==> src/rtl/alu_result_fifo_if.sv <==
// rtl/alu_result_fifo_if.sv - producer/consumer handshake bundle for the ALU result FIFO
interface alu_result_fifo_if #(
    parameter int DATA_W = 4
);
    logic              in_valid;
    logic              in_ready;
    logic [DATA_W-1:0] in_y;
    logic              in_carry;
    logic [2:0]        in_sel;

    logic              out_valid;
    logic              out_ready;
    logic [DATA_W-1:0] out_y;
    logic              out_carry;
    logic [2:0]        out_sel;
    logic              out_zero;

    // FIFO side
    modport slave (
        input  in_valid, in_y, in_carry, in_sel, out_ready,
        output in_ready, out_valid, out_y, out_carry, out_sel, out_zero
    );

    // Environment side: producer plus consumer
    modport master (
        output in_valid, in_y, in_carry, in_sel, out_ready,
        input  in_ready, out_valid, out_y, out_carry, out_sel, out_zero
    );
endinterface

==> src/rtl/alu_result_fifo.sv <==
// rtl/alu_result_fifo.sv - first-word-fall-through FIFO for ALU results with zero tag and stall counter
module alu_result_fifo #(
    parameter int DATA_W = 4,
    parameter int DEPTH  = 4,
    parameter int CNT_W  = 8
) (
    input  logic                     clk,
    input  logic                     rst_n,
    input  logic                     clear,
    alu_result_fifo_if.slave         bus,
    output logic [$clog2(DEPTH):0]   count,
    output logic                     full,
    output logic                     empty,
    output logic [CNT_W-1:0]         stall_cnt
);
    localparam int PTR_W = $clog2(DEPTH);
    localparam int OCC_W = PTR_W + 1;
    localparam int ENT_W = DATA_W + 5;
    localparam logic [OCC_W-1:0] FULL_CNT = OCC_W'(DEPTH);

    logic [ENT_W-1:0] r_mem [DEPTH];
    logic [PTR_W-1:0] r_wr_ptr;
    logic [PTR_W-1:0] r_rd_ptr;
    logic [OCC_W-1:0] r_count;
    logic [CNT_W-1:0] r_stall;

    logic             w_full;
    logic             w_empty;
    logic             w_push;
    logic             w_pop;
    logic [ENT_W-1:0] w_head;
    logic [ENT_W-1:0] w_wr_entry;

    // Flags come from the registered count only, so ready/valid never depend
    // combinationally on the opposite side of the handshake.
    assign w_full     = (r_count == FULL_CNT);
    assign w_empty    = (r_count == '0);
    assign w_push     = bus.in_valid && !w_full;
    assign w_pop      = bus.out_ready && !w_empty;
    assign w_wr_entry = {bus.in_sel, (bus.in_y == '0), bus.in_carry, bus.in_y};
    assign w_head     = r_mem[r_rd_ptr];

    always_ff @(posedge clk or negedge rst_n) begin
        if (!rst_n) begin
            r_wr_ptr <= '0;
            r_rd_ptr <= '0;
            r_count  <= '0;
            r_stall  <= '0;
            for (int i = 0; i < DEPTH; i++) begin
                r_mem[i] <= '0;
            end
        end else if (clear) begin
            r_wr_ptr <= '0;
            r_rd_ptr <= '0;
            r_count  <= '0;
            r_stall  <= '0;
        end else begin
            if (w_push) begin
                r_mem[r_wr_ptr] <= w_wr_entry;
                r_wr_ptr        <= r_wr_ptr + 1'b1;
            end
            if (w_pop) begin
                r_rd_ptr <= r_rd_ptr + 1'b1;
            end
            case ({w_push, w_pop})
                2'b10:   r_count <= r_count + 1'b1;
                2'b01:   r_count <= r_count - 1'b1;
                default: r_count <= r_count;
            endcase
            if (bus.in_valid && w_full && (r_stall != '1)) begin
                r_stall <= r_stall + 1'b1;
            end
        end
    end

    assign bus.in_ready  = !w_full;
    assign bus.out_valid = !w_empty;
    assign bus.out_y     = w_head[DATA_W-1:0];
    assign bus.out_carry = w_head[DATA_W];
    assign bus.out_zero  = w_head[DATA_W+1];
    assign bus.out_sel   = w_head[DATA_W+4:DATA_W+2];

    assign count     = r_count;
    assign full      = w_full;
    assign empty     = w_empty;
    assign stall_cnt = r_stall;
endmodule

==> src/flat_wrapper.sv <==
// flat-port wrapper written by rule: the top's interface ports become plain ports
module alu_result_fifo_flat 
#(
    parameter int DATA_W = 4,
    parameter int DEPTH  = 4,
    parameter int CNT_W  = 8
)
  (clk, rst_n, clear, count, full, empty, stall_cnt, bus_in_valid, bus_in_y, bus_in_carry, bus_in_sel, bus_out_ready, bus_in_ready, bus_out_valid, bus_out_y, bus_out_carry, bus_out_sel, bus_out_zero);
  alu_result_fifo_if #(.DATA_W(DATA_W)) bus_i ();
  input  logic clk;
  input  logic rst_n;
  input  logic clear;
  output logic [$clog2(DEPTH):0] count;
  output logic full;
  output logic empty;
  output logic [CNT_W-1:0] stall_cnt;
  input wire logic [$bits(bus_i.in_valid)-1:0] bus_in_valid;
  input wire logic [$bits(bus_i.in_y)-1:0] bus_in_y;
  input wire logic [$bits(bus_i.in_carry)-1:0] bus_in_carry;
  input wire logic [$bits(bus_i.in_sel)-1:0] bus_in_sel;
  input wire logic [$bits(bus_i.out_ready)-1:0] bus_out_ready;
  output wire logic [$bits(bus_i.in_ready)-1:0] bus_in_ready;
  output wire logic [$bits(bus_i.out_valid)-1:0] bus_out_valid;
  output wire logic [$bits(bus_i.out_y)-1:0] bus_out_y;
  output wire logic [$bits(bus_i.out_carry)-1:0] bus_out_carry;
  output wire logic [$bits(bus_i.out_sel)-1:0] bus_out_sel;
  output wire logic [$bits(bus_i.out_zero)-1:0] bus_out_zero;
  assign bus_i.in_valid = bus_in_valid;
  assign bus_i.in_y = bus_in_y;
  assign bus_i.in_carry = bus_in_carry;
  assign bus_i.in_sel = bus_in_sel;
  assign bus_i.out_ready = bus_out_ready;
  assign bus_in_ready = bus_i.in_ready;
  assign bus_out_valid = bus_i.out_valid;
  assign bus_out_y = bus_i.out_y;
  assign bus_out_carry = bus_i.out_carry;
  assign bus_out_sel = bus_i.out_sel;
  assign bus_out_zero = bus_i.out_zero;
  alu_result_fifo #(.DATA_W(DATA_W), .DEPTH(DEPTH), .CNT_W(CNT_W)) u_core (.clk(clk), .rst_n(rst_n), .clear(clear), .bus(bus_i), .count(count), .full(full), .empty(empty), .stall_cnt(stall_cnt));
endmodule
==> config.mk <==
export PLATFORM = ihp-sg13g2
export DESIGN_NAME = alu_result_fifo_flat
export DESIGN_NICKNAME = d
export VERILOG_FILES = /design/src/rtl/alu_result_fifo_if.sv /design/src/rtl/alu_result_fifo.sv /design/src/flat_wrapper.sv
export SDC_FILE = /design/constraint.sdc
export NUM_CORES = 1
export LEC_CHECK = 0
export ABC_AREA = 1
export BUFFER_PORTS_ARGS = -buffer_cell sg13g2_buf_2
export CAP_MARGIN = 0
export CORE_ASPECT_RATIO = 1.4
export CORE_MARGIN = 17
export CORE_UTILIZATION = 50
export DETAILED_ROUTE_END_ITERATION = 8
export PLACE_DENSITY = 0.73
export SETUP_SLACK_MARGIN = 0.1
export SLEW_MARGIN = 10
export SYNTH_ARGS = -nofsm -noshare
export SYNTH_HDL_FRONTEND = slang
export SYNTH_SLANG_ARGS = --single-unit
export TNS_END_PERCENT = 20
==> constraint.sdc <==
create_clock -name clk -period 1.8 [get_ports clk]
set_input_delay 0 -clock clk [delete_from_list [all_inputs] [get_ports clk]]
set_output_delay 0 -clock clk [all_outputs]
set_load 0.01 [all_outputs]
==> results.txt, run 1 <==
The flow ran to the end, and the final reports show no timing, DRC or antenna violations. The non-filler instance count after layout came out at 351. The number of global-route vias before repair came to between 2,000 and 2,500. The total global routing track utilization is 0.06881. Post-CTS repair changed the size of 0 cells.

The count of final max-slew check failures is 0. The post-route fraction of the period consumed by the critical path is 0.7456. TritonCTS built the clock tree. The total cell area at the placement stage is approximately 4900 sq um. The detail route stage leaves a number of antenna-violating nets equal to 0. For this configuration, the core starts out at a cell density of 0.5152.

The half-perimeter wire length after placement came out at roughly 6200 microns. The largest buffer count on any clock path came out at 2. The library cells used most frequently in the layout, excluding fill and tap cells, are sg13g2_nand2_1, sg13g2_dfrbpq_1, sg13g2_buf_2, sg13g2_a21oi_1, sg13g2_inv_1. The count of clock tree sinks came out at 51. The number of nets in the finished design is approximately 360. The total number of vias came out at about 2,100.

The congestion estimate from routability-driven global placement came to a little over 0.5. The clock skew after layout came out at 0.003727 ns. The share of synthesized area occupied by flip-flops and latches is 0.5587.

The count of buffers inserted at the top-level ports is 36. For this run, the leading register cell type out of synthesis is sg13g2_dfrbpq_1. The max-cap violation count is 0. From synthesis to final layout, the design area changed by 14.08%. The total negative setup slack came out at 0 ns. The average instance area after synthesis is between 15 and 20 sq um. The worst slew margin relative to its limit came out at 0.8603. The I/O pin count is 37. The gate count after technology mapping came out at ~280. Measured along the x axis, the die boundary spans 113.9 microns. The cell row count came out at 29. After detailed routing, the average wire length per cell comes to 22.49 microns. The number of max-fanout violations in the final report came out at 0. The register bit total from synthesis came out at 51. Sorting the synthesized cells by area gives the leading types as sg13g2_dfrbpq_1, sg13g2_nand2_1, sg13g2_a21oi_1. The initial antenna violation count is 0.

The setup slack of the worst register-to-register path came out at roughly 0.55 ns. Clock-pin slew was measured on the worst setup and hold paths at around 0.05 ns. The class of the worst hold path is in -> async. The number of levels the H-tree was split into is 3. The vertical die dimension came out at ~150 microns. The detailed-route wire length came out at between 7000 and 8000 microns.

The repair_antennas step left the layout with diodes totalling 0. Of all cell types, the one taking the most synthesized area is sg13g2_dfrbpq_1. The total design power is between 3 and 4 mW. The most common library cell in the layout ignoring fill and taps is sg13g2_nand2_1. The area of the core region is roughly 8700 sq um. The number of tap cells added at floorplan is 0. The Yosys warning count came out at 1. STA classifies the critical path endpoint as an output port. Post-CTS timing repair inserted 0 buffers for setup. The worst setup path is launched from a flip-flop. The area of all placed cells without fillers is 5102 sq um. The number of inserted filler cells in the final layout came out at between 400 and 500. The number of different library cells used by synthesis comes to 21. The sum of overflow across all layers after global routing is 0.

The area share of the largest cell type after synthesis came out at 0.5587. The number of nets in the synthesized netlist is a little under 300. The shortest period the worst path allows is about 1.3 ns.

The later pin in the worst-skew pair is clocked with a latency of around 0.23 ns. The largest fanout on the critical path is 8. The required time of the critical path is ~1.8 ns. The DRC violation total after the first TritonRoute iteration is 100. The floorplan step defined a die boundary enclosing around 17,000 sq um. The netlist area before placement came out at approximately 4500 sq um.

The detailed-routing iteration count for the pre-antenna-repair pass is 4. The number of setup violations in the final report came out at 0. The total placed cells including tap cells is about 330. At the end of the flow the core is filled with cells to 0.5877.

Setup repair after global routing left no endpoint under its margin. In the final layout, the share of cells above drive strength 1 is 0.1595. The maximum vdd ir drop came out at approximately 0.0033 V.

The number of vias per cell after detailed routing is between 5 and 6. Entering global routing, the biggest net connects 9 pins. For this design the static power due to leakage is between 200 and 250 nW. The number of buffers inserted during clock tree synthesis came out at 9. Power spread over the standard cell area amounts to 589.7 nW/um^2. The top achievable clock speed came out at 0.7451 GHz. The number of hold violations in the final report came out at 0. Clock tree synthesis selected as its root buffer the cell sg13g2_buf_4. For the pin with the worst max-slew slack, the measured transition is between 0.3 and 0.4 ns. The critical path arrival is between 1 and 1.5 ns. The first-pass GRT wire length is between 10,000 and 15,000 microns. The DRC violation count after routing came out at 0. The critical path is of the reg -> out type. The count of hold-fix buffers inserted at cts came out at 4.
==> final timing paths <==
| kind | startpoint | endpoint | cells after the start |
|---|---|---|---|
| hold / removal | rst_n | u_core.stall_cnt[2] | 1 |
| max in group asynchronous | rst_n | u_core.r_mem[12] | 3 |
| setup / recovery | u_core.r_rd_ptr[0] | bus_out_zero | 6 |
| hold reg to reg | u_core.r_mem[4] | u_core.r_mem[4] | 2 |
| min in group clk | bus_in_y[2] | u_core.r_mem[11] | 3 |
| setup reg to reg | u_core.count[0] | u_core.r_mem[32] | 8 |
==> critical path, cell delays in order (launching register included) <==
cell and delay, ns:
sg13g2_dfrbpq_1 0.26, sg13g2_inv_1 0.17, sg13g2_buf_1 0.20, sg13g2_buf_1 0.19
sg13g2_nand2_1 0.08, sg13g2_a22oi_1 0.10, sg13g2_buf_2 0.11
==> layout make-up <==
cell class / count / area [sq um] / area share
inverter: 26 / 141.5 / 0.02774
timing repair buffer: 66 / 591.5 / 0.1159
clock inverter: 5 / 27.22 / 0.005334
sequential: 51 / 2498 / 0.4897
multi-input combinational: 194 / 1713 / 0.3357
clock buffer: 9 / 130.6 / 0.02560
==> Yosys cell counts, drive strengths merged (3+ instances only) <==
library cell / number
nand3: 14
mux2: 5
dfrbpq: 51
a21oi: 36
buf: 13
nand4: 3
nor2: 32
nor2b: 5
inv: 26
a22oi: 9
nor3: 9
o21ai: 21
nand2: 57
==> logic make-up (layout without fill, tap and decap cells) <==
group                     count (synthesis)  after routing  synth area share
and+or+nand+nor                         122            122            0.2219
AOI/OAI and AO/OA                        66             66            0.1375
DFF                                      51             51            0.5587
buffers and inverters                    39            106           0.05842
muxes                                     5              5           0.02029
xor gates and xnor gates                  1              1          0.003246
==> state kept, by name (all words and copies together), names as in the netlist <==
signal and flops:
u_core.r_wr_ptr 2, u_core.r_rd_ptr 2, u_core.stall_cnt 8, u_core.r_mem 36, u_core.count 3
==> where the power goes <==
group          internal (mW)  switching [mW]  total (mW)
sequential              1.92           0.111        2.03
combinational          0.240           0.309       0.548
clock                  0.193           0.237       0.430
==> through the flow <==
stage / hold WS (ns) / worst slack, ns
floorplan: 0.09701 / 0.7359
global placement: 0.1782 / 0.5972
detailed placement: 0.1848 / 0.5654
CTS: 0.0001270 / 0.4521
global route: 0.001065 / 0.3179
finish: 0.007965 / 0.4579
==> layer usage <==
metal | GRT usage | vias up | wire (microns)
Metal1 | - | 1114 | -
Metal2 | 0.1781 | 937 | 4367
Metal4 | 0 | 0 | 191
Metal5 | 0 | - | 0
Metal3 | 0.1039 | 30 | 3337
Note: power is estimated with default switching activity, not from simulation.
==> inputs of run 2 (changes only) <==
==> constraint.sdc (replaced) <==
create_clock -name clk -period 1.35 [get_ports clk]
set_input_delay 0 -clock clk [delete_from_list [all_inputs] [get_ports clk]]
set_output_delay 0 -clock clk [all_outputs]
set_load 0.01 [all_outputs]
==> results.txt, run 2 (synthesis results as in run 1) <==
The max-cap violation count came out at 0. The critical path arrival came out at 1.29 ns. The largest fanout on the critical path is 7.

The count of cells along the worst register-to-register path is 7. Based on the critical path, the design can be clocked at up to about 0.83 GHz. The number of clock buffers added by TritonCTS is 9. The worst path needs about 1.2 ns of the cycle, external delays included. The count of antenna-violating nets left after detailed routing is 0. The die is approximately 110 microns wide. The layout overhead on the synthesized area came out at 16.71%.

The largest net degree at the start of global routing came out at 9. The post-route fraction of the period consumed by the critical path is 0.8899. The count of clock tree sinks is 51. The final worst hold slack is roughly 0.020 ns. The I/O pin count came out at 37. The floorplan die area came out at around 17,000 sq um. The type of the worst setup path is reg -> reg. The number of hold violations in the final report is 0. After the last flow step, the layout net total stands at ~370. The starting density of the core came out at 0.5152. The required time of the critical path is 1.44 ns. The tree is rooted in a sg13g2_buf_4. The vertical die dimension is between 100 and 150 microns. The detailed-routing iteration count for the pre-antenna-repair pass came out at 4. The count of buffers inserted at the top-level ports is 36. The top cell types in the final layout, fill and taps aside, are sg13g2_nand2_1, sg13g2_dfrbpq_1, sg13g2_buf_2, sg13g2_a21oi_1. Summing internal, switching and leakage power gives slightly above 4 mW. The detailed router placed between 2,000 and 2,500 vias in this run. The H-tree was split into 3 levels. The setup slack of the worst register-to-register path came out at 0.15 ns. The number of vias per cell after detailed routing came out at about 6.0. The half-perimeter wire length after placement came out at 6336 microns. In this run the power density over the cells is about 770 nW/um^2. At the pin with the least slew margin, the transition time is about 0.38 ns.

The count of cells along the worst hold path is 3. In this run, the number of DRC markers left after iteration 0 of detailed routing was between 80 and 90. The number of max-fanout violations in the final report is 0. The number of antenna diodes is 0.

The cell row count is 29. Ranked by flip-flop count, first place goes to u_core.r_mem. The number of tap cells added at floorplan is 0. The number of setup violations in the final report came out at 0.

The sum of overflow across all layers after global routing came out at 0. The flow ran to the end, and the final reports show no timing, DRC or antenna violations. The clock latency at the later pin of the worst-skew pair is 0.24 ns.

The detailed-route wire length came out at around 8100 microns. The DRC violation count after routing is 0. In the global route stage, overall resource usage came out at 0.07059.

The clock slew at the register clock pins of the worst setup and hold paths is 0.05 ns. With fillers left out, the area of the finished cells amounts to between 5000 and 6000 sq um. Setup repair after global routing could not meet its margin everywhere. The min-delay analysis places its worst path in the category in -> reg. The static power due to leakage is 236.2 nW. The total cell area at the placement stage came out at 4883 sq um. TritonCTS built the clock tree. The number of flip-flops under the largest register name is 36.

The layout cell share with drive strength beyond 1 came out at 0.1630. The initial antenna violation count came to 0. The number of inserted filler cells in the final layout came out at 490.

The first-pass GRT wire length is approximately 13,000 microns. The count of final max-slew check failures is 0. STA classifies the critical path endpoint as a flip-flop.

STA classifies the critical path startpoint as a flip-flop. The number of global-route vias before repair is about 2,200. The largest buffer count on any clock path is 2.

The total negative setup slack came out at 0 ns. The congestion estimate from routability-driven global placement came to about 0.52. The clock skew after layout is between 0.005 and 0.006 ns. In this run the standard cell core region covers just under 9000 sq um. After detailed routing, the average wire length per cell comes to approximately 22 microns. Measured against its own limit, the worst slew margin works out to 0.8494.

VDD sags by at most ~0.0056 V. Leaving out fill and tap cells, the most frequent cell in the layout is sg13g2_nand2_1.
==> run 2: cell type report <==
| cell class | count | area, sq um | share of cell area |
|---|---|---|---|
| Sequential cell | 51 | 2502 | 0.4793 |
| Clock inverter | 5 | 27.22 | 0.005214 |
| Timing Repair Buffer | 77 | 705.8 | 0.1352 |
| Clock buffer | 9 | 130.6 | 0.02503 |
| Multi-Input combinational cell | 194 | 1713 | 0.3281 |
| Inverter | 26 | 141.5 | 0.02711 |
==> run 2: layer usage <==
layer | wire, microns | GRT usage | vias up
Metal1 | - | - | 1135
Metal3 | 3334 | 0.1061 | 42
Metal2 | 4542 | 0.1833 | 978
Metal5 | 0 | 0 | -
Metal4 | 226 | 0 | 0
==> run 2: worst paths after layout <==
check,from,end
setup reg to reg,u_core.count[0],u_core.r_mem[2]
min in group asynchronous,rst_n,u_core.r_mem[8]
hold / removal,bus_in_y[3],u_core.r_mem[30]
max in group asynchronous,rst_n,u_core.stall_cnt[4]
setup / recovery,u_core.count[0],u_core.r_mem[2]
hold reg to reg,u_core.r_mem[7],u_core.r_mem[7]
==> run 2: what timing repair did <==
action | in CTS | in global routing
setup endpoints to repair | 4 | 34
pin swaps | 0 | 2
resized for setup | 1 | 2
hold buffers | 6 | 2
endpoints found under the hold margin | 15 | 3
setup buffers | 0 | 6
==> run 2: metrics by stage <==
step,instances,utilization,setup slack [ns]
6_report,362,0.6013,0.1486
5_1_grt,362,0.6013,0.04251
4_1_cts,354,0.5921,0.1371
3_5_place_dp,334,0.5624,0.1074
3_3_place_gp,334,0.5624,0.1847
2_1_floorplan,284,-,0.2859
==> run 2: power by group <==
| part | switching [mW] | internal, mW | total (mW) |
|---|---|---|---|
| Clock | 0.321 | 0.257 | 0.578 |
| Combinational | 0.418 | 0.328 | 0.746 |
| Sequential | 0.141 | 2.56 | 2.70 |
| Total | 0.880 | 3.14 | 4.02 |
==> run 2: worst max-delay path, cell delays in order, from the launching register on <==
cell and delay [ns]:
sg13g2_dfrbpq_1 0.22, sg13g2_nor2_2 0.08, sg13g2_nand2_2 0.06, sg13g2_nand2_2 0.08
sg13g2_nor2_2 0.10, sg13g2_nand3_1 0.19, sg13g2_buf_1 0.19, sg13g2_o21ai_1 0.14
==> inputs of run 3 (changes only) <==
--- a/config.mk
+++ b/config.mk
@@ -12,7 +12,7 @@
 export CORE_MARGIN = 17
 export CORE_UTILIZATION = 50
 export DETAILED_ROUTE_END_ITERATION = 8
-export PLACE_DENSITY = 0.73
+export PLACE_DENSITY = 0.76
 export SETUP_SLACK_MARGIN = 0.1
 export SLEW_MARGIN = 10
 export SYNTH_ARGS = -nofsm -noshare
==> constraint.sdc (replaced) <==
create_clock -name clk -period 1.1 [get_ports clk]
set_input_delay 0 -clock clk [delete_from_list [all_inputs] [get_ports clk]]
set_output_delay 0 -clock clk [all_outputs]
set_load 0.01 [all_outputs]
==> results.txt, run 3 (synthesis results as in run 1) <==
Setup repair after global routing could not meet its margin everywhere. The most common library cell in the layout ignoring fill and taps is sg13g2_nand2_1. The number of flip-flops under the largest register name came out at 36. u_core.r_mem holds more flip-flops than any other register. The number of nets in the finished design is between 300 and 400.

In the final routing, the length of wire on Metal2 measures 5145 microns. The number of setup violations in the final report came out at 0. The sum of overflow across all layers after global routing came out at 0. The multi-input combinational cell area came out at roughly 1800 sq um.

The number of buffers inserted during clock tree synthesis came out at 9. The maximum vdd ir drop is approximately 0.013 V. The clock net in this run drives a total of 51 sinks. The run finished with clean final reports. The repair_antennas step left the layout with diodes totalling 0. The floorplan die area is 16,620 sq um. The critical path arrival is between 1 and 1.5 ns. In this run the deepest clock path goes through 2 buffers. The static power due to leakage came out at 217.1 nW. Power comes to 5.222 mW.

The pin slew with the least headroom to its limit came out at slightly above 0.4 ns. Entering global routing, the biggest net connects 9 pins. The startpoint class of the critical path is a flip-flop. The count of final max-slew check failures is 0. STA puts the critical path data required time at about 1.2 ns. The worst slew margin relative to its limit is 0.8378. Dividing total power by cell area gives a power density of about 890 nW/um^2.

The I/O pin count is 37. The DRC violation total after the first TritonRoute iteration is between 200 and 250. The layout cell share with drive strength beyond 1 is 0.3136.

The routed length on Metal4 came out at around 340 microns. The filler cells instantiated in the layout total roughly 430. The first global-routing pass estimated 13,800 microns of wire. The utilization after layout came out at 0.6723.

The clock tree root buffer cell is sg13g2_buf_4. The non-filler instance count after layout is between 300 and 400. The initial antenna violation count is 0. The cell row count is 29. The capturing element type of the critical path is a flip-flop. The layout overhead on the synthesized area came out at 30.51%. The max-cap violation count came out at 0. The number of levels the H-tree was split into is 3. TritonCTS built the clock tree. The count of antenna-violating nets left after detailed routing came out at 0. The DRC violation count after routing came out at 0. The number of hold violations in the final report came out at 0. The storage element area came out at about 2500 sq um.

Clock-pin slew was measured on the worst setup and hold paths at about 0.05 ns. On the final layout, the worst clock skew is 0.004516 ns. The number of global-route vias before repair came out at ~2,200. Leaving out fill and tap cells, the most frequent cells in the layout are sg13g2_nand2_1, sg13g2_buf_2, sg13g2_dfrbpq_1, sg13g2_buf_1, sg13g2_inv_1. Detailed placement ended at an HPWL of 6325 microns. The count of buffers inserted at the top-level ports is 36. The detailed-route wire length is ~9000 microns. The detailed-routing iteration count for the pre-antenna-repair pass is 4. The clock latency at the later pin of the worst-skew pair came out at around 0.23 ns. Dividing the final minimum period by the clock period gives 0.9495. In this run the worst path has a maximum fanout of 5.

The number of vias per cell after detailed routing came out at 5.879. In the post-route analysis, the smallest setup slack over all paths is 0.05552 ns. The congestion estimate from routability-driven global placement came to roughly 0.51. The floorplan step set the die width to 113.9 microns.

The number of tap cells added at floorplan is 0. The number of max-fanout violations in the final report is 0. The type of the worst setup path is reg -> reg.

The total cell area at the placement stage is roughly 5000 sq um. The initial utilization of the core area, before any placement, comes to 0.5152. The class of the worst hold path is in -> reg. Counting I/O delays and the setup requirement, the final critical path takes about 1.0 ns.

The total number of vias is about 2,300. At the placement stage, the worst setup path has a slack of ~0.027 ns. The total global routing track utilization came out at 0.07367. The top achievable clock speed is between 0.9 and 1 GHz. The total placed cells including tap cells came out at approximately 350. The wire length on Metal3 is 3414 microns.

The vertical die dimension came out at around 150 microns. The area of the core region came out at between 8000 and 9000 sq um. Once layout is done, the placed cells without fillers occupy slightly below 6000 sq um. The average wire per standard cell came out at around 23 microns.
run 3: cell count changes in the layout (fill, tap and decap cells not counted), sizes merged:
cell and change:
dlygate4sd3 -3, buf +30
run 3: repair_timing:
item / CTS / global route
pin swaps: 7 / 19
hold endpoints to repair: 16 / 0
setup buffers: 16 / 4
endpoints found under the setup margin: 48 / 54
resized for setup: 15 / 59
hold buffers: 5 / 0
run 3: layer usage:
layer | track usage | vias to the layer above | part of all wire
Metal2 | 0.2020 | 1032 | 0.58
Metal1 | - | 1192 | -
Metal4 | 0.001372 | 0 | 0.038
Metal5 | 0 | - | 0
Metal3 | 0.1010 | 63 | 0.38
run 3: worst paths after layout:
kind	startpoint	end	slack [ns]	cells past startpoint
min in group asynchronous	rst_n	u_core.r_mem[13]	0.37	2
hold / removal	bus_in_sel[0]	u_core.r_mem[33]	0.01	3
setup / recovery	u_core.stall_cnt[0]	u_core.stall_cnt[6]	0.06	7
max in group asynchronous	rst_n	u_core.r_mem[1]	0.33	4
setup reg to reg	u_core.stall_cnt[0]	u_core.stall_cnt[6]	0.06	7
hold reg to reg	u_core.r_mem[18]	u_core.r_mem[18]	0.29	2
run 3: final cells by class:
cell class / instances / area share
inverter: 26 / 0.02580
clock buffer: 11 / 0.02487
timing repair buffer: 102 / 0.1986
multi-input combinational: 194 / 0.3155
sequential: 51 / 0.4305
clock inverter: 5 / 0.004663
run 3: metrics by stage:
stage	TNS [ns]	hold slack (ns)
floorplan	0	0.09701
global placement	0	0.1962
detailed placement	0	0.2003
CTS	0	0.001112
global route	-0.06782	0.01402
finish	0	0.01401
run 3: critical path: stages, from the launching register on:
cell and delay (ns):
sg13g2_dfrbpq_2 0.19, sg13g2_nand3_1 0.12, sg13g2_nor3_2 0.11, sg13g2_nand4_1 0.17
sg13g2_nand2_2 0.10, sg13g2_nand2_2 0.11, sg13g2_nand2_1 0.07, sg13g2_nand2_1 0.05
run 3: power by group:
group	internal [mW]	switching [mW]
Sequential	3.15	0.207
Clock	0.336	0.394
Combinational	0.549	0.587
Total	4.03	1.19
